===== src/rtl/multicycle_alu_if.sv =====
// Request/response bundle for multicycle_alu: operands and opcode in, registered result and status out.
interface multicycle_alu_if #(
  parameter int WIDTH = 32
);
  logic             start;
  logic [WIDTH-1:0] A;
  logic [WIDTH-1:0] B;
  logic [3:0]       ALUControl;
  logic [WIDTH-1:0] Result;
  logic             Zero;
  logic             Overflow;
  logic             busy;
  logic             done;

  modport master (
    output start, A, B, ALUControl,
    input  Result, Zero, Overflow, busy, done
  );

  modport slave (
    input  start, A, B, ALUControl,
    output Result, Zero, Overflow, busy, done
  );
endinterface


===== src/rtl/multicycle_alu.sv =====
// Multicycle ALU: single-cycle logic/arith ops, iterative MUL/DIVU/REMU (WIDTH steps each).
// Define MULTICYCLE_ALU_MULDIV_EN to build the iterative ops; otherwise their opcodes behave as undefined.
module multicycle_alu #(
  parameter int WIDTH = 32
) (
  input logic           clk,
  input logic           reset,
  multicycle_alu_if.slave bus
);
  localparam int SHW = $clog2(WIDTH);

  localparam logic [3:0] OP_AND  = 4'b0000;
  localparam logic [3:0] OP_OR   = 4'b0001;
  localparam logic [3:0] OP_ADD  = 4'b0010;
  localparam logic [3:0] OP_XOR  = 4'b0011;
  localparam logic [3:0] OP_SUB  = 4'b0110;
  localparam logic [3:0] OP_SLT  = 4'b0111;
  localparam logic [3:0] OP_SLTU = 4'b1000;
  localparam logic [3:0] OP_SLL  = 4'b1001;
  localparam logic [3:0] OP_MUL  = 4'b1010;
  localparam logic [3:0] OP_DIVU = 4'b1011;
  localparam logic [3:0] OP_NOR  = 4'b1100;
  localparam logic [3:0] OP_SRL  = 4'b1101;
  localparam logic [3:0] OP_SRA  = 4'b1110;
  localparam logic [3:0] OP_REMU = 4'b1111;

  typedef enum logic [1:0] {
    IDLE = 2'd0,
    EXEC = 2'd1,
    DONE = 2'd2
  } state_t;

  state_t           state_r;
  state_t           state_nxt_s;
  logic [WIDTH-1:0] sum_s;
  logic [WIDTH-1:0] diff_s;
  logic [SHW-1:0]   shamt_s;
  logic [WIDTH-1:0] alu_res_s;
  logic             alu_ovf_s;
  logic             multi_s;
  logic             last_s;
  logic [WIDTH-1:0] fin_s;
  logic [WIDTH-1:0] result_r;
  logic             zero_r;
  logic             ovf_r;
  logic             busy_s;
  logic             done_s;

  assign sum_s   = bus.A + bus.B;
  assign diff_s  = bus.A - bus.B;
  assign shamt_s = bus.B[SHW-1:0];

  // Single-cycle datapath evaluated on the live inputs in the accepting cycle
  always_comb begin
    alu_res_s = '0;
    alu_ovf_s = 1'b0;
    case (bus.ALUControl)
      OP_ADD: begin
        alu_res_s = sum_s;
        alu_ovf_s = (bus.A[WIDTH-1] == bus.B[WIDTH-1]) && (sum_s[WIDTH-1] != bus.A[WIDTH-1]);
      end
      OP_SUB: begin
        alu_res_s = diff_s;
        alu_ovf_s = (bus.A[WIDTH-1] != bus.B[WIDTH-1]) && (diff_s[WIDTH-1] != bus.A[WIDTH-1]);
      end
      OP_AND:  alu_res_s = bus.A & bus.B;
      OP_OR:   alu_res_s = bus.A | bus.B;
      OP_XOR:  alu_res_s = bus.A ^ bus.B;
      OP_NOR:  alu_res_s = ~(bus.A | bus.B);
      OP_SLT:  alu_res_s = {{(WIDTH-1){1'b0}}, ($signed(bus.A) < $signed(bus.B))};
      OP_SLTU: alu_res_s = {{(WIDTH-1){1'b0}}, (bus.A < bus.B)};
      OP_SLL:  alu_res_s = bus.A << shamt_s;
      OP_SRL:  alu_res_s = bus.A >> shamt_s;
      OP_SRA:  alu_res_s = $signed(bus.A) >>> shamt_s;
      default: begin
        alu_res_s = '0;
        alu_ovf_s = 1'b0;
      end
    endcase
  end

`ifdef MULTICYCLE_ALU_MULDIV_EN
  // opa_r holds multiplier / dividend-then-quotient, opb_r multiplicand / divisor, acc_r product / remainder
  logic [3:0]       op_r;
  logic [WIDTH-1:0] acc_r;
  logic [WIDTH-1:0] opa_r;
  logic [WIDTH-1:0] opb_r;
  logic [SHW-1:0]   cnt_r;
  logic [WIDTH-1:0] acc_nxt_s;
  logic [WIDTH-1:0] opa_nxt_s;
  logic [WIDTH-1:0] opb_nxt_s;
  logic [WIDTH:0]   shifted_s;
  logic [WIDTH:0]   trial_s;

  assign multi_s = (bus.ALUControl == OP_MUL) || (bus.ALUControl == OP_DIVU) ||
                   (bus.ALUControl == OP_REMU);
  assign last_s  = (cnt_r == SHW'(WIDTH - 1));

  // One shift-add or restoring-division step per EXEC cycle
  always_comb begin
    shifted_s = {acc_r, opa_r[WIDTH-1]};
    trial_s   = shifted_s - {1'b0, opb_r};
    if (op_r == OP_MUL) begin
      acc_nxt_s = opa_r[0] ? (acc_r + opb_r) : acc_r;
      opa_nxt_s = opa_r >> 1;
      opb_nxt_s = opb_r << 1;
    end else begin
      opb_nxt_s = opb_r;
      if (!trial_s[WIDTH]) begin
        acc_nxt_s = trial_s[WIDTH-1:0];
        opa_nxt_s = {opa_r[WIDTH-2:0], 1'b1};
      end else begin
        acc_nxt_s = shifted_s[WIDTH-1:0];
        opa_nxt_s = {opa_r[WIDTH-2:0], 1'b0};
      end
    end
    case (op_r)
      OP_DIVU: fin_s = opa_nxt_s;
      default: fin_s = acc_nxt_s;
    endcase
  end

  // Iteration state: loaded on accepted start, stepped in EXEC
  always_ff @(posedge clk) begin
    if (reset) begin
      op_r  <= 4'b0000;
      acc_r <= '0;
      opa_r <= '0;
      opb_r <= '0;
      cnt_r <= '0;
    end else if ((state_r == IDLE) && bus.start) begin
      op_r  <= bus.ALUControl;
      acc_r <= '0;
      opa_r <= bus.A;
      opb_r <= bus.B;
      cnt_r <= '0;
    end else if (state_r == EXEC) begin
      acc_r <= acc_nxt_s;
      opa_r <= opa_nxt_s;
      opb_r <= opb_nxt_s;
      cnt_r <= cnt_r + SHW'(1);
    end else begin
      cnt_r <= cnt_r;
    end
  end
`else
  assign multi_s = 1'b0;
  assign last_s  = 1'b0;
  assign fin_s   = '0;
`endif

  // State register
  always_ff @(posedge clk) begin
    if (reset) begin
      state_r <= IDLE;
    end else begin
      state_r <= state_nxt_s;
    end
  end

  // Next-state logic; start is only looked at in IDLE
  always_comb begin
    state_nxt_s = state_r;
    case (state_r)
      IDLE: begin
        if (bus.start) begin
          state_nxt_s = multi_s ? EXEC : DONE;
        end else begin
          state_nxt_s = IDLE;
        end
      end
      EXEC: begin
        if (last_s) begin
          state_nxt_s = DONE;
        end else begin
          state_nxt_s = EXEC;
        end
      end
      DONE:    state_nxt_s = IDLE;
      default: state_nxt_s = IDLE;
    endcase
  end

  // Status decode from the state register
  always_comb begin
    busy_s = 1'b0;
    done_s = 1'b0;
    case (state_r)
      IDLE: begin
        busy_s = 1'b0;
        done_s = 1'b0;
      end
      EXEC: begin
        busy_s = 1'b1;
        done_s = 1'b0;
      end
      DONE: begin
        busy_s = 1'b1;
        done_s = 1'b1;
      end
      default: begin
        busy_s = 1'b0;
        done_s = 1'b0;
      end
    endcase
  end

  // Result registers change only on the edge that enters DONE
  always_ff @(posedge clk) begin
    if (reset) begin
      result_r <= '0;
      zero_r   <= 1'b1;
      ovf_r    <= 1'b0;
    end else if ((state_r == IDLE) && bus.start && !multi_s) begin
      result_r <= alu_res_s;
      zero_r   <= (alu_res_s == '0);
      ovf_r    <= alu_ovf_s;
    end else if ((state_r == EXEC) && last_s) begin
      result_r <= fin_s;
      zero_r   <= (fin_s == '0);
      ovf_r    <= 1'b0;
    end else begin
      result_r <= result_r;
    end
  end

  assign bus.Result   = result_r;
  assign bus.Zero     = zero_r;
  assign bus.Overflow = ovf_r;
  assign bus.busy     = busy_s;
  assign bus.done     = done_s;
endmodule

===== src/flat_wrapper.sv =====
// flat-port wrapper written by rule: the top's interface ports become plain ports
module multicycle_alu_flat 
#(
  parameter int WIDTH = 32
)
  (clk, reset, bus_start, bus_A, bus_B, bus_ALUControl, bus_Result, bus_Zero, bus_Overflow, bus_busy, bus_done);
  multicycle_alu_if #(.WIDTH(WIDTH)) bus_i ();
  input logic clk;
  input logic reset;
  input wire logic [$bits(bus_i.start)-1:0] bus_start;
  input wire logic [$bits(bus_i.A)-1:0] bus_A;
  input wire logic [$bits(bus_i.B)-1:0] bus_B;
  input wire logic [$bits(bus_i.ALUControl)-1:0] bus_ALUControl;
  output wire logic [$bits(bus_i.Result)-1:0] bus_Result;
  output wire logic [$bits(bus_i.Zero)-1:0] bus_Zero;
  output wire logic [$bits(bus_i.Overflow)-1:0] bus_Overflow;
  output wire logic [$bits(bus_i.busy)-1:0] bus_busy;
  output wire logic [$bits(bus_i.done)-1:0] bus_done;
  assign bus_i.start = bus_start;
  assign bus_i.A = bus_A;
  assign bus_i.B = bus_B;
  assign bus_i.ALUControl = bus_ALUControl;
  assign bus_Result = bus_i.Result;
  assign bus_Zero = bus_i.Zero;
  assign bus_Overflow = bus_i.Overflow;
  assign bus_busy = bus_i.busy;
  assign bus_done = bus_i.done;
  multicycle_alu #(.WIDTH(WIDTH)) u_core (.clk(clk), .reset(reset), .bus(bus_i));
endmodule

===== config.mk =====
export PLATFORM = asap7
export DESIGN_NAME = multicycle_alu_flat
export DESIGN_NICKNAME = d
export VERILOG_FILES = /design/src/rtl/multicycle_alu_if.sv /design/src/rtl/multicycle_alu.sv /design/src/flat_wrapper.sv
export SDC_FILE = /design/constraint.sdc
export NUM_CORES = 1
export LEC_CHECK = 0
export BUFFER_PORTS_ARGS = -buffer_cell BUFx4_ASAP7_75t_R
export CORE_MARGIN = 1
export CORE_UTILIZATION = 63
export CORNER = TC
export DETAILED_ROUTE_END_ITERATION = 16
export PLACE_DENSITY = 0.92
export SYNTH_ARGS = -nofsm -noshare
export SYNTH_HDL_FRONTEND = slang
export SYNTH_SLANG_ARGS = --single-unit

===== constraint.sdc =====
# times in ps, capacitances in fF
create_clock -name clk -period 580 [get_ports clk]
set_clock_uncertainty 15 [all_clocks]
set_input_delay 29 -clock clk [delete_from_list [all_inputs] [get_ports clk]]
set_output_delay 29 -clock clk [all_outputs]
set_load 1 [all_outputs]

==> results of run 1 <==
==> logic make-up (layout without fill, tap and decap cells) <==
kind of cell    Yosys count  count (layout)  share of synthesized area, %
buf+inv                 281             278                         9.971
fa+ha+maj                55              55                         3.949
xor+xnor                 86              86                         7.398
compound gates          685             685                         44.44
flops                    36              36                         5.631
simple gates            582             582                         28.61
==> flip-flops by register name, summed over array words and instances, names as in the netlist <==
name                 cells
u_core.bus.Result       32
u_core.state_r           2
u_core.bus.Overflow      1
u_core.bus.Zero          1
==> cell usage after synthesis, types with 11 or more instances <==
cell type	number
OA21x2_ASAP7_75t_R	113
AND3x1_ASAP7_75t_R	54
XOR2x2_ASAP7_75t_R	36
OAI21x1_ASAP7_75t_R	19
INVx1_ASAP7_75t_R	128
BUFx4f_ASAP7_75t_R	11
OR2x2_ASAP7_75t_R	35
BUFx6f_ASAP7_75t_R	13
DFFHQNx1_ASAP7_75t_R	36
AO22x1_ASAP7_75t_R	36
NAND2x1_ASAP7_75t_R	128
AND4x1_ASAP7_75t_R	28
AOI21x1_ASAP7_75t_R	30
AOI221x1_ASAP7_75t_R	23
MAJx2_ASAP7_75t_R	53
BUFx2_ASAP7_75t_R	101
AND2x2_ASAP7_75t_R	138
NOR2x1_ASAP7_75t_R	49
OR4x1_ASAP7_75t_R	22
AO32x1_ASAP7_75t_R	27
OA22x2_ASAP7_75t_R	14
BUFx3_ASAP7_75t_R	20
AOI211x1_ASAP7_75t_R	23
XNOR2x2_ASAP7_75t_R	50
AO221x1_ASAP7_75t_R	33
AO21x1_ASAP7_75t_R	155
OA211x2_ASAP7_75t_R	152
AOI22x1_ASAP7_75t_R	13
OR3x1_ASAP7_75t_R	97
==> area by class of cell <==
| cell class | count | area [µm²] | area share [%] |
|---|---|---|---|
| Clock buffer | 7 | 0.7436 | 0.3869 |
| Inverter | 131 | 5.774 | 3.004 |
| Multi-Input combinational cell | 1408 | 157.3 | 81.87 |
| Sequential cell | 36 | 10.50 | 5.462 |
| Tap cell | 126 | 3.674 | 1.912 |
| Timing Repair Buffer | 140 | 14.16 | 7.366 |
==> path summary, 6_finish.rpt <==
| kind | to | slack [ps] | cells past startpoint |
|---|---|---|---|
| worst max-delay path | u_core.bus.Zero$_SDFFE_PP1P_ | 85 | 13 |
| worst min-delay path | u_core.bus.Result[14]$_SDFFE_PP0P_ | 12 | 4 |
| worst max register to register | u_core.bus.Zero$_SDFFE_PP1P_ | 170 | 8 |
| worst min register to register | u_core.bus.Overflow$_SDFFE_PP0P_ | 45 | 1 |
==> per-stage QoR <==
stage | total power [W] | cell area [µm²] | std cells | util (%)
floorplan | 0.0004289 | 186.4 | 1725 | -
global placement | 0.0004862 | 191.2 | 1838 | 65.47
detailed placement | 0.0004919 | 191.2 | 1838 | 65.47
CTS | 0.0005355 | 192.2 | 1848 | 65.80
global route | 0.0005556 | 192.2 | 1848 | 65.80
finish | 0.0005463 | 192.2 | 1848 | 65.80
==> routing by layer <==
metal / wire, µm / share of wire [%]
M7: 6 / 0.10
M6: 41 / 0.70
M5: 344 / 5.8
M4: 1288 / 22
M3: 2756 / 47
M2: 1455 / 25
==> cell usage in the layout, fill, tap and decap left out, types with 5 or more instances in the layout <==
master                  n
INVx1_ASAP7_75t_R     128
AND3x1_ASAP7_75t_R     54
AOI21x1_ASAP7_75t_R    30
OA221x2_ASAP7_75t_R     5
MAJx2_ASAP7_75t_R      53
OA222x2_ASAP7_75t_R     7
DFFHQNx1_ASAP7_75t_R   36
AO21x1_ASAP7_75t_R    155
OR2x2_ASAP7_75t_R      35
OA33x2_ASAP7_75t_R      6
OA22x2_ASAP7_75t_R     14
NOR3x1_ASAP7_75t_R      9
AO31x2_ASAP7_75t_R      6
AO221x1_ASAP7_75t_R    33
AO211x2_ASAP7_75t_R     7
NOR2x1_ASAP7_75t_R     49
NAND2x1_ASAP7_75t_R   128
AO22x1_ASAP7_75t_R     36
AOI211x1_ASAP7_75t_R   23
AO222x2_ASAP7_75t_R     6
AND4x1_ASAP7_75t_R     28
AOI22x1_ASAP7_75t_R    13
OA211x2_ASAP7_75t_R   152
OR3x1_ASAP7_75t_R      97
OA21x2_ASAP7_75t_R    113
OAI21x1_ASAP7_75t_R    19
AOI221x1_ASAP7_75t_R   23
XOR2x2_ASAP7_75t_R     36
BUFx3_ASAP7_75t_R      25
OR4x1_ASAP7_75t_R      22
XNOR2x2_ASAP7_75t_R    50
BUFx6f_ASAP7_75t_R      5
AO32x1_ASAP7_75t_R     27
BUFx4_ASAP7_75t_R     111
AND5x1_ASAP7_75t_R     10
AND2x2_ASAP7_75t_R    138
==> where the power goes <==
| group | leakage [nW] | internal (W) | total, W | switching (W) |
|---|---|---|---|---|
| Clock | 0.870 | 0.0000219 | 0.0000451 | 0.0000232 |
| Sequential | 8.13 | 0.0000810 | 0.0000831 | 0.00000214 |
| Combinational | 148 | 0.000195 | 0.000418 | 0.000222 |
| Total | 157 | 0.000298 | 0.000546 | 0.000248 |
==> worst register-to-register path, delay by kind of cell (launching register included) <==
kind / cells / stage delay, ps
AO/OA/AOI/OAI: 2 / 59
buffers and inverters: 1 / 17
flip-flops: 1 / 65
AND/OR/NAND/NOR: 5 / 242
==> what timing repair did <==
action | 4_1_cts | 5_1_grt
hold buffers | 3 | 0
gates resized for setup | 0 | 0
endpoints found under the setup margin | 0 | 0
endpoints found under the hold margin | 6 | 0
==> summary.md, run 1 <==
The flow ran to the end, and the final reports show no timing, DRC or antenna violations. The run gives 1725 as the post-synthesis cell count. Path category of the worst min-delay check: in -> reg. The logs give 1445 for the number of inserted filler cells in the final layout and 1 for the yosys synthesis warning count.

For the worst setup path, the data required time is 608 ps. The worst setup path is captured at a register. Share of post-route cells with drive strength above 1: 45.88%. The tools report the clock net sink count as 36. Setup total negative slack on the finished layout was measured at 0 ps. The pre-antenna-repair detailed-routing pass consisted of 6 iterations.

The buffer count from post-CTS setup fixing was 0. The critical path class is in -> reg. The fraction of M4 tracks used by global routing was 6.545%; the clock insertion delay at the later pin of the skew report was 55 ps. For this design the top-level I/O count stands at 107.

The synthesized design spends more area on one cell type than any other, namely OA211x2_ASAP7_75t_R. The ratio of final minimum period to clock period was 85.28%. Prevailing post-synth register cell: DFFHQNx1_ASAP7_75t_R. The worst setup path is launched from a primary input. Across every metal layer, demand over resource in global routing totals 18.27%. OpenSTA, run right after detailed placement, puts the worst setup slack at 45.52 ps.

Traced cell by cell, the critical path runs through BUFx4, BUFx10, OR2x2, OA211x2, OA221x2, AO21x1, AO222x2, AO221x1, AOI21x1, AND3x1, AND5x1, AND5x1, AO221x2. In this run the clock root is driven by a BUFx4_ASAP7_75t_R. Entering global routing, the biggest net connects 95 pins.

The detail route stage leaves a number of antenna-violating nets equal to 0. The floorplan step defined a die boundary enclosing 368.7 µm². For the least setup slack across all paths after layout, the log shows 85.36 ps. The number of global-route vias before repair is 15780. Average footprint of a synthesized cell: 0.1081 µm².

Port buffering added 106 buffers. For the final estimated routing congestion in global placement, the log shows 0.7232. The leakage power total came out at 157.0 nW. The core outline area was 292.1 µm². The worst min-delay path startpoint is reset.

Summing the sequential cell areas from Yosys gives 5.631% of the chip area. For this block, the routed nets add up to 5.892 mm of wire. The die extent in x was 19.20 µm.

The number of different library cells used by synthesis comes to 52. The delay of the slowest cell on the worst path is 46 ps, and the fraction of post-synthesis cell area in the top cell type by area is 9.510%. Yosys attributes the largest share of cell area to OA211x2_ASAP7_75t_R, AO21x1_ASAP7_75t_R, AND2x2_ASAP7_75t_R, OA21x2_ASAP7_75t_R, NAND2x1_ASAP7_75t_R. Setup repair after global routing left no endpoint under its margin. The tools report the number of rows in the core area as 63. Global routing consumed, on the M3 layer, 38.05% of the routing resources. The tools report the number of nets in the layout as 1795.

After detailed routing, the average wire length per cell comes to 3.188 µm. Together, buffers and inverters on the worst path number 2. Broken down by cell family, the worst path's largest delay share belongs to compound AO/OA/AOI/OAI gates. The register bit count reported by yosys came out at 36. The worst path in the final design needs a cycle of 494.6 ps, including I/O delays and setup.

Across all layers, the routed design uses 18800 vias. Counting along the longest clock path gives a buffer depth of 2. TritonCTS created 5 clock buffers. The number of slew-limit violations in the final report was 0.

The tools report the worst voltage drop across the vdd grid as 1.214 mV. Across the run, the number of max-cap violations was 0. Relative to the synthesized area, the layout overhead comes to 3.090%. Headroom to the max-slew limit came out at 18.77%. In this run the power density over the cells is 2842 nW/µm². The antenna diode instance count was 0; the depth of the CTS H-tree was 2.

The violation count after the first detailed-route iteration is 849, and the number of failing setup endpoints in the final timing report is 0. The number of failing hold endpoints at the final stage is 0, and the clock-pin slew on the worst setup and hold paths is 20 ps. At the pin with the least slew margin, the transition time is 260.0 ps. The net count of the mapped netlist is 1798. TritonCTS built the clock tree.

The tools report the initial standard-cell utilization of the core as 63.83%. The first global-routing pass estimated 8.541 mm of wire. Of all nets on the critical path, the largest fanout is 94.

The source of the critical timing path was bus_B[0]. The share of synthesized flip-flops with an asynchronous set or reset was 0%; the chip height was 19.20 µm. In this run the most used layer during global routing was M2. In this run the critical register-to-register path is launched from u_core.state_r[0]$_SDFF_PP0_. The critical path's most frequent cell was AND5x1_ASAP7_75t_R. The cell area that synthesis handed to floorplanning was 186.4 µm². The average via count per standard cell works out to 10.17. STA puts the critical path data arrival time at 523 ps. M2 global-route usage: 38.75%. Once detailed placement completed, the half-perimeter wirelength came to 4.767 mm. For the overflow left after global routing, the log shows 0.

Hold timing on the final database bottoms out at a slack of 11.80 ps. Based on the critical path, the design can be clocked at up to 2022 MHz. The post-route DRC violation count was 0. The worst-path cell with the longest stage delay was AO222x2_ASAP7_75t_R.
(Power assumes the default switching activity.)
==> run 2: changes to the inputs <==
- SKIP_LAST_GASP: default -> 1
- clock period: 580 -> 490 ps (I/O delays scaled with it)
==> summary.md, run 2 (synthesis results as in run 1) <==
The run finished with clean final reports. Average via count per standard cell: 9.908 (-2.6%). The die extent in x was 19.20 µm (unchanged); the remaining antenna violation count after routing was 0 (unchanged). STA classifies the critical path startpoint as a primary input.

The total buffers and inverters traversed by the critical path is 3 (+1). The clock period minus final worst setup slack was 464.3 ps; the M3 wirelength from detailed routing was 2.870 mm (+4.1%). Leaving out fill and tap cells, the most frequent cell in the layout is AO21x1_ASAP7_75t_R. The run gives 77.9% (+1.4 points) as the relative contribution of combinational cells to total power.

The detailed-route wire length came out at 6.145 mm (+4.3%). The first-pass iteration count of the detailed router is 6 (unchanged). The tools report the worst min-delay path startpoint as reset. The sequential group share of total power is 14.4% (-0.8 points), and the clock-pin slew on the worst setup and hold paths is 20 ps (about the same). The number of cells on the worst hold path was 4 (unchanged); the core outline area was 292.1 µm² (unchanged). Setup repair after global routing left no endpoint under its margin.

The path category of the worst min-delay check is in -> reg. The critical path's most frequent cell is AND5x1_ASAP7_75t_R. The signal on the critical path passes through BUFx4, BUFx3, BUFx6f, NAND2x1, OA21x2, AO22x1, OA33x2, AO21x1, AND5x1, AND5x2, AND5x1, AND5x1, AND5x1, AO221x2. The violation count after the first detailed-route iteration is 896 (+5.5%). The maximum clock insertion buffer count was 2 (unchanged); the pin slew with the least headroom to its limit was 152.7 ps (-107.2 ps). Clock insertion delay at the later pin of the skew report: 55 ps (about the same). The total power density per cell area is 3351 nW/µm² (+18%). The depth of the CTS H-tree was 2 (unchanged). By startpoint and endpoint, the worst setup path is classified as in -> reg.

The tools report the antenna diode instance count as 0 (unchanged). The share of post-route cells with drive strength above 1 was 49.51% (+3.6 points). M3 is the most crowded layer. Endpoint kind of the worst setup timing path: a register. The tools report the total chip power as 0.0006826 W (+25%). The delay of the slowest cell on the worst path was 47 ps (about the same).

Global routing usage summed across all routing layers: 19.20% (+0.93 points). Leaving out fill and tap cells, the most frequent cells in the layout are AO21x1_ASAP7_75t_R, OA211x2_ASAP7_75t_R, BUFx3_ASAP7_75t_R. The number of slew-limit violations in the final report came out at 0 (unchanged). The path with the worst hold slack has its endpoint at u_core.bus.Result[31]$_SDFFE_PP0P_. The worst register-to-register path ends at u_core.bus.Zero$_SDFFE_PP1P_. The run gives 39.38% (+0.64 points) as the M2 global-route usage. The worst slack at placement is -29.15 ps (-74.67 ps), and the maximum net fanout on the critical path is 22 (-77%).

For the cell internal power dissipation, the log shows 0.0003805 W (+28%). The number of flip-flops under the largest register name was 32 (unchanged); the initial standard-cell utilization of the core was 63.83% (unchanged). The clock net sink count was 36 (unchanged).

The number of global-route vias before repair was 16760 (+6.2%); the TritonCTS buffer count was 5 (unchanged). The final design instance area without fill is 203.7 µm² (+6.0%), and the summed negative setup slack over all endpoints is 0 ps (unchanged). The kind of cell adding the most delay to the critical path was simple AND/OR/NAND/NOR gates.

The number of max-cap violations was 0 (unchanged); the fraction of M4 tracks used by global routing was 7.848% (+1.3 points). The first-pass GRT wire length came out at 8.959 mm (+4.9%). Number of top-level pins: 107 (unchanged). For the total number of vias, the log shows 19540 (+3.9%). The number of buffers inserted by port buffering is 106 (unchanged).

The data required time at the worst endpoint was 518 ps (-91 ps). The post-route DRC violation count is 0 (unchanged), and the cell area after placement is 202.8 µm² (+6.1%). The run gives 0 (unchanged) as the quantity of gates resized following cts. The maximum number of pins on one net before global-route repair is 60 (-37%).

The logs give 0.7509 (+3.8%) for the final estimated routing congestion in global placement and 173.7 nW (+11%) for the leakage power total. For the least setup slack across all paths after layout, the log shows 25.72 ps (-59.64 ps). The placed wire-length estimate was 5.061 mm (+6.2%); the M3 track demand over resource was 39.43% (+1.4 points). In this run the worst setup path begins at bus_B[0]. The number of failing hold endpoints at the final stage is 0 (unchanged). The tools report the worst path arrival time as 492 ps (-31 ps). Chip height: 19.20 µm (unchanged). The number of nets in the layout was 1919 (+6.9%); the number of rows in the core area was 63 (unchanged). For the area enclosed by the die boundary, the log shows 368.7 µm² (unchanged). The setup slack of the worst register-to-register path was 122 ps (-48 ps). Number of cells on the worst reg-to-reg path: 8 (unchanged). The switching share of power works out to 44.23% (-1.1 points). TritonCTS built the clock tree. The logs give 52.28% (+34 points) for the relative slew slack and 1.500 mm (+3.1%) for the M2 wire length. The clock network fraction of design power is 7.7% (-0.6 points). The tools report the worst voltage drop across the vdd grid as 1.502 mV (+24%). The beginning of the worst register-to-register path is u_core.state_r[0]$_SDFF_PP0_. Derived from the worst setup path, the maximum achievable clock frequency is 2154 MHz. The net switching component of the power was 0.0003019 W (+22%); the area overhead of the layout relative to synthesis was 9.260%.

Ratio of final minimum period to clock period: 94.75%. The tools report the clock root buffer as BUFx4_ASAP7_75t_R. The slowest stage of the critical path is the AND5x1_ASAP7_75t_R cell. The number of failing setup endpoints in the final timing report was 0 (unchanged). The mean routed wirelength per cell was 3.116 µm (-2.3%); the overflow left after global routing was 0 (unchanged).

The M4 wire length is 1.357 mm (+5.4%).
## run 2: changes by cell type in the layout (fill, tap and decap cells not counted)
cell and change:
AND2x2_ASAP7_75t_R -1, AND2x4_ASAP7_75t_R +1, BUFx10_ASAP7_75t_R -1, BUFx2_ASAP7_75t_R -1, BUFx3_ASAP7_75t_R +114, BUFx6f_ASAP7_75t_R +12
## run 2: area by class of cell
class	count	area [µm²]
sequential	36	10.50
tap	126	3.674
timing repair buffer	264	25.60
clock buffer	7	0.7436
fill	1354	88.40
multi-input combinational	1408	157.4
inverter	131	5.774
## run 2: worst max path at each step
stage	endpoint	slack, ps	depth (start not counted)
2_1_floorplan	u_core.bus.Zero$_SDFFE_PP1P_	-5	16
3_3_place_gp	u_core.bus.Zero$_SDFFE_PP1P_	-25	14
3_5_place_dp	u_core.bus.Zero$_SDFFE_PP1P_	-29	14
4_1_cts	u_core.bus.Zero$_SDFFE_PP1P_	34	14
5_1_grt	u_core.bus.Zero$_SDFFE_PP1P_	23	14
6_report	u_core.bus.Zero$_SDFFE_PP1P_	26	14
## run 2: what timing repair did
item / 4_1_cts / 5_1_grt
endpoints found under the setup margin: 0 / 0
setup buffers: 0 / 0
endpoints found under the hold margin: 7 / 0
hold buffers: 2 / 0
## run 2: layer usage
layer	vias to the layer above	part of all wire (%)
M1	6675	-
M7	-	0.26
M2	9738	24
M5	41	6.0
M3	2619	47
M4	459	22
M6	6	0.54
## run 2: metrics by stage
| stage | util, % | hold slack (ps) | instances |
|---|---|---|---|
| finish | 69.74 | 2.153 | 1972 |
| global route | 69.74 | 1.341 | 1972 |
| CTS | 69.74 | 1.741 | 1972 |
| detailed placement | 69.43 | 38.77 | 1963 |
| global placement | 69.43 | 38.10 | 1963 |
| floorplan | - | 26.06 | 1725 |
## run 2: power by group through the flow
stage           Clock, W  Sequential [W]  Combinational [W]
2_1_floorplan          0        0.000101           0.000408
3_3_place_gp           0        0.000102           0.000508
3_5_place_dp           0        0.000102           0.000516
4_1_cts        0.0000526       0.0000985           0.000518
5_1_grt        0.0000549       0.0000987           0.000540
6_report       0.0000527       0.0000984           0.000531
## run 2: worst register-to-register path, stage by stage, from the launching register on
cell and delay [ps]:
DFFHQNx1_ASAP7_75t_R 66, INVx1_ASAP7_75t_R 17, OR3x1_ASAP7_75t_R 39, AOI221x1_ASAP7_75t_R 21, AND5x1_ASAP7_75t_R 48, AND5x1_ASAP7_75t_R 45, AND5x1_ASAP7_75t_R 39, AND5x1_ASAP7_75t_R 39
AO221x2_ASAP7_75t_R 28
==> run 3: changes to the inputs <==
- SETUP_SLACK_MARGIN: default -> 50.0
==> summary.md, run 3 (synthesis results as in run 1) <==
The tools report the relative slew slack as 52.45% (+0.18 points). The tree is rooted in a BUFx4_ASAP7_75t_R. The number of cells on the worst reg-to-reg path is 8 (unchanged). The chip height is 19.20 µm (unchanged).

Setup repair after global routing left no endpoint under its margin. The cell that appears most often on the critical path is AND5x1_ASAP7_75t_R. Total power density per cell area: 3352 nW/µm² (about the same). For the core outline area, the log shows 292.1 µm² (unchanged). The number of buffers inserted by port buffering came out at 106 (unchanged). The min-delay analysis places its worst path in the category in -> reg.

For the placed wire-length estimate, the log shows 5.160 mm (+2.0%). Clock insertion delay at the later pin of the skew report: 55 ps (about the same). The setup path with the least slack is of type in -> reg. The mean routed wirelength per cell was 3.148 µm (+1.0%).

For the number of max-cap violations, the log shows 0 (unchanged). The total number of vias is 19780 (+1.2%), and the setup slack of the worst register-to-register path is 126 ps (+4 ps). The logs give 5 (unchanged) for the TritonCTS buffer count and 796 (-11%) for the violation count after the first detailed-route iteration.

The worst path arrival time is 471 ps (-21 ps), and the sequential cell area is 10.50 µm² (unchanged). In this run the worst setup path terminates at u_core.bus.Zero$_SDFFE_PP1P_. The overflow left after global routing is 0 (unchanged), and the number of cells on the worst hold path is 4 (unchanged).

The pin slew with the least headroom to its limit was 152.2 ps (-0.5600 ps); the share of the core filled with cells in the final layout was 71.27% (+1.5 points). The run gives 19.50% (+0.30 points) as the global routing usage summed across all routing layers. The tools report the endpoint kind of the worst setup timing path as a register. The logs give 1948 (+1.5%) for the number of nets in the layout and 2261 MHz (+5.0%) for the peak clock frequency supported by timing. The run gives 0 (unchanged) as the remaining antenna violation count after routing. The final design instance area without fill is 208.2 µm² (+2.2%), and the number of flip-flops under the largest register name is 32 (unchanged).

The clock net sink count was 36 (unchanged). The total buffers and inverters traversed by the critical path works out to 3 (unchanged). TritonCTS built the clock tree.

The clock-pin slew on the worst setup and hold paths was 21 ps (about the same). The flow ran to the end, and the final reports show no timing, DRC or antenna violations. The average via count per standard cell is 9.881 (-0.27%).

The clock period minus final worst setup slack came out at 442.2 ps (-22.05 ps). Among cell families on the critical path, the largest total delay comes from simple AND/OR/NAND/NOR gates. Number of rows in the core area: 63 (unchanged).

For the number of top-level pins, the log shows 107 (unchanged). Compared with the post-synthesis result, the final layout area differs by 11.66%. The logs give 0 (unchanged) for the number of failing setup endpoints in the final timing report and 0.0006978 W (+2.2%) for the total chip power.

The logs give 9.068 mm (+1.2%) for the first-pass GRT wire length and 0 (unchanged) for the antenna diode instance count. Maximum net fanout on the critical path: 16 (-27%). End of the worst register-to-register path: u_core.bus.Zero$_SDFFE_PP1P_. The tools report the data required time at the worst endpoint as 518 ps (about the same).

The delay of the slowest cell on the worst path is 47 ps (about the same), and the first-pass iteration count of the detailed router is 5 (-1). The logs give 6.302 mm (+2.6%) for the detailed-route wire length and 0 (unchanged) for the number of slew-limit violations in the final report. The logs give 180.3 nW (+3.8%) for the leakage power total and 0.7444 (-0.87%) for the final estimated routing congestion in global placement.

The source of the critical timing path is bus_B[1]. For the initial standard-cell utilization of the core, the log shows 63.83% (unchanged). The run gives 0 ps (unchanged) as the summed negative setup slack over all endpoints. The depth of the CTS H-tree is 2 (unchanged), and the cell area after placement is 205.1 µm² (+1.1%). Ratio of final minimum period to clock period: 90.25% (-4.5 points). Maximum clock insertion buffer count: 2 (unchanged). The worst voltage drop across the vdd grid was 1.492 mV (-0.68%). The number of global-route vias before repair came out at 16900 (+0.87%).

The total area of multi-input combinational cells is 157.9 µm² (+0.31%). The share of post-route cells with drive strength above 1 was 50.85% (+1.3 points). The area enclosed by the die boundary came out at 368.7 µm² (unchanged). The tools report the post-route DRC violation count as 0 (unchanged). Among all stages on the critical path, the largest delay is contributed by AND5x1_ASAP7_75t_R. For the number of failing hold endpoints at the final stage, the log shows 0 (unchanged). For the number of inserted filler cells in the final layout, the log shows 1303 (-3.8%). The die extent in x works out to 19.20 µm (unchanged). The critical path launch point type was a primary input. The library cells used most frequently in the layout, excluding fill and tap cells, are AO21x1_ASAP7_75t_R, BUFx3_ASAP7_75t_R, OA211x2_ASAP7_75t_R.

Maximum number of pins on one net before global-route repair: 60 (unchanged). Most common library cell in the layout ignoring fill and taps: AO21x1_ASAP7_75t_R. The instance count on the critical path works out to 13 (-1). The startpoint identified for the worst register-to-register timing path is u_core.state_r[0]$_SDFF_PP0_. Walking the worst path, the cells encountered are BUFx4, INVx2, BUFx6f, OA211x2, OA21x2, OA33x2, AO21x1, AND5x1, AND5x2, AND5x2, AND5x1, AND5x1, AO221x2.
run 3: cell types whose count changed in the layout (fill, tap and decap cells not counted), moves of 2 or more:
cell,before,now
INVx1_ASAP7_75t_R,128,126
BUFx2_ASAP7_75t_R,2,4
NAND2x1_ASAP7_75t_R,128,124
INVx2_ASAP7_75t_R,3,5
BUFx6f_ASAP7_75t_R,17,26
NAND2x2_ASAP7_75t_R,1,5
BUFx3_ASAP7_75t_R,139,153
BUFx12f_ASAP7_75t_R,0,4
run 3: worst min path at each step:
stage / from / end / slack [ps]
5_1_grt: reset / u_core.bus.Result[31]$_SDFFE_PP0P_ / 1
3_5_place_dp: reset / u_core.bus.Overflow$_SDFFE_PP0P_ / 38
4_1_cts: reset / u_core.bus.Result[31]$_SDFFE_PP0P_ / 0.3
6_report: reset / u_core.bus.Result[31]$_SDFFE_PP0P_ / 2
2_1_floorplan: reset / u_core.bus.Overflow$_SDFFE_PP0P_ / 26
3_3_place_gp: reset / u_core.bus.Overflow$_SDFFE_PP0P_ / 38
run 3: per-stage QoR:
stage          hold WS [ps]  std cells  worst slack (ps)
6_report              1.588       2002             47.77
5_1_grt               1.472       2002             49.84
4_1_cts              0.2717       1994             50.20
3_5_place_dp          38.15       1983            -27.87
3_3_place_gp          37.94       1983            -22.18
2_1_floorplan         26.06       1725            -4.995
run 3: area by class of cell:
class | count | area share [%]
Multi-Input combinational cell | 1408 | 75.85
Timing Repair Buffer | 293 | 14.18
Sequential cell | 36 | 5.043
Inverter | 131 | 2.788
Tap cell | 126 | 1.765
Clock buffer | 8 | 0.3712
run 3: per-layer routing:
layer | vias up | wire length, µm | global-route usage, %
M1 | 6734 | - | -
M2 | 9962 | 1533 | 40.10
M3 | 2548 | 3023 | 40.88
M4 | 471 | 1309 | 6.769
M5 | 55 | 364 | 6.576
M6 | 12 | 54 | 0.1024
M7 | - | 17 | 0.4772
run 3: tightest hold or removal path: stages:
cell and delay, ps:
BUFx2_ASAP7_75t_R 13, BUFx4_ASAP7_75t_R 24, AO21x1_ASAP7_75t_R 16, AOI21x1_ASAP7_75t_R 8
run 3: report_power, final:
group | switching [W] | internal (W) | total, W
clock | 0.0000279 | 0.0000261 | 0.0000540
combinational | 0.000277 | 0.000268 | 0.000545
sequential | 0.00000262 | 0.0000958 | 0.0000984
run 3: what timing repair did:
| action | 4_1_cts | 5_1_grt |
|---|---|---|
| gates cloned | 0 | 1 |
| hold buffers | 2 | 0 |
| resized for setup | 9 | 20 |
| setup endpoints to repair | 1 | 2 |
| setup buffers | 1 | 7 |
| endpoints found under the hold margin | 7 | 0 |
| pin swaps | 4 | 16 |
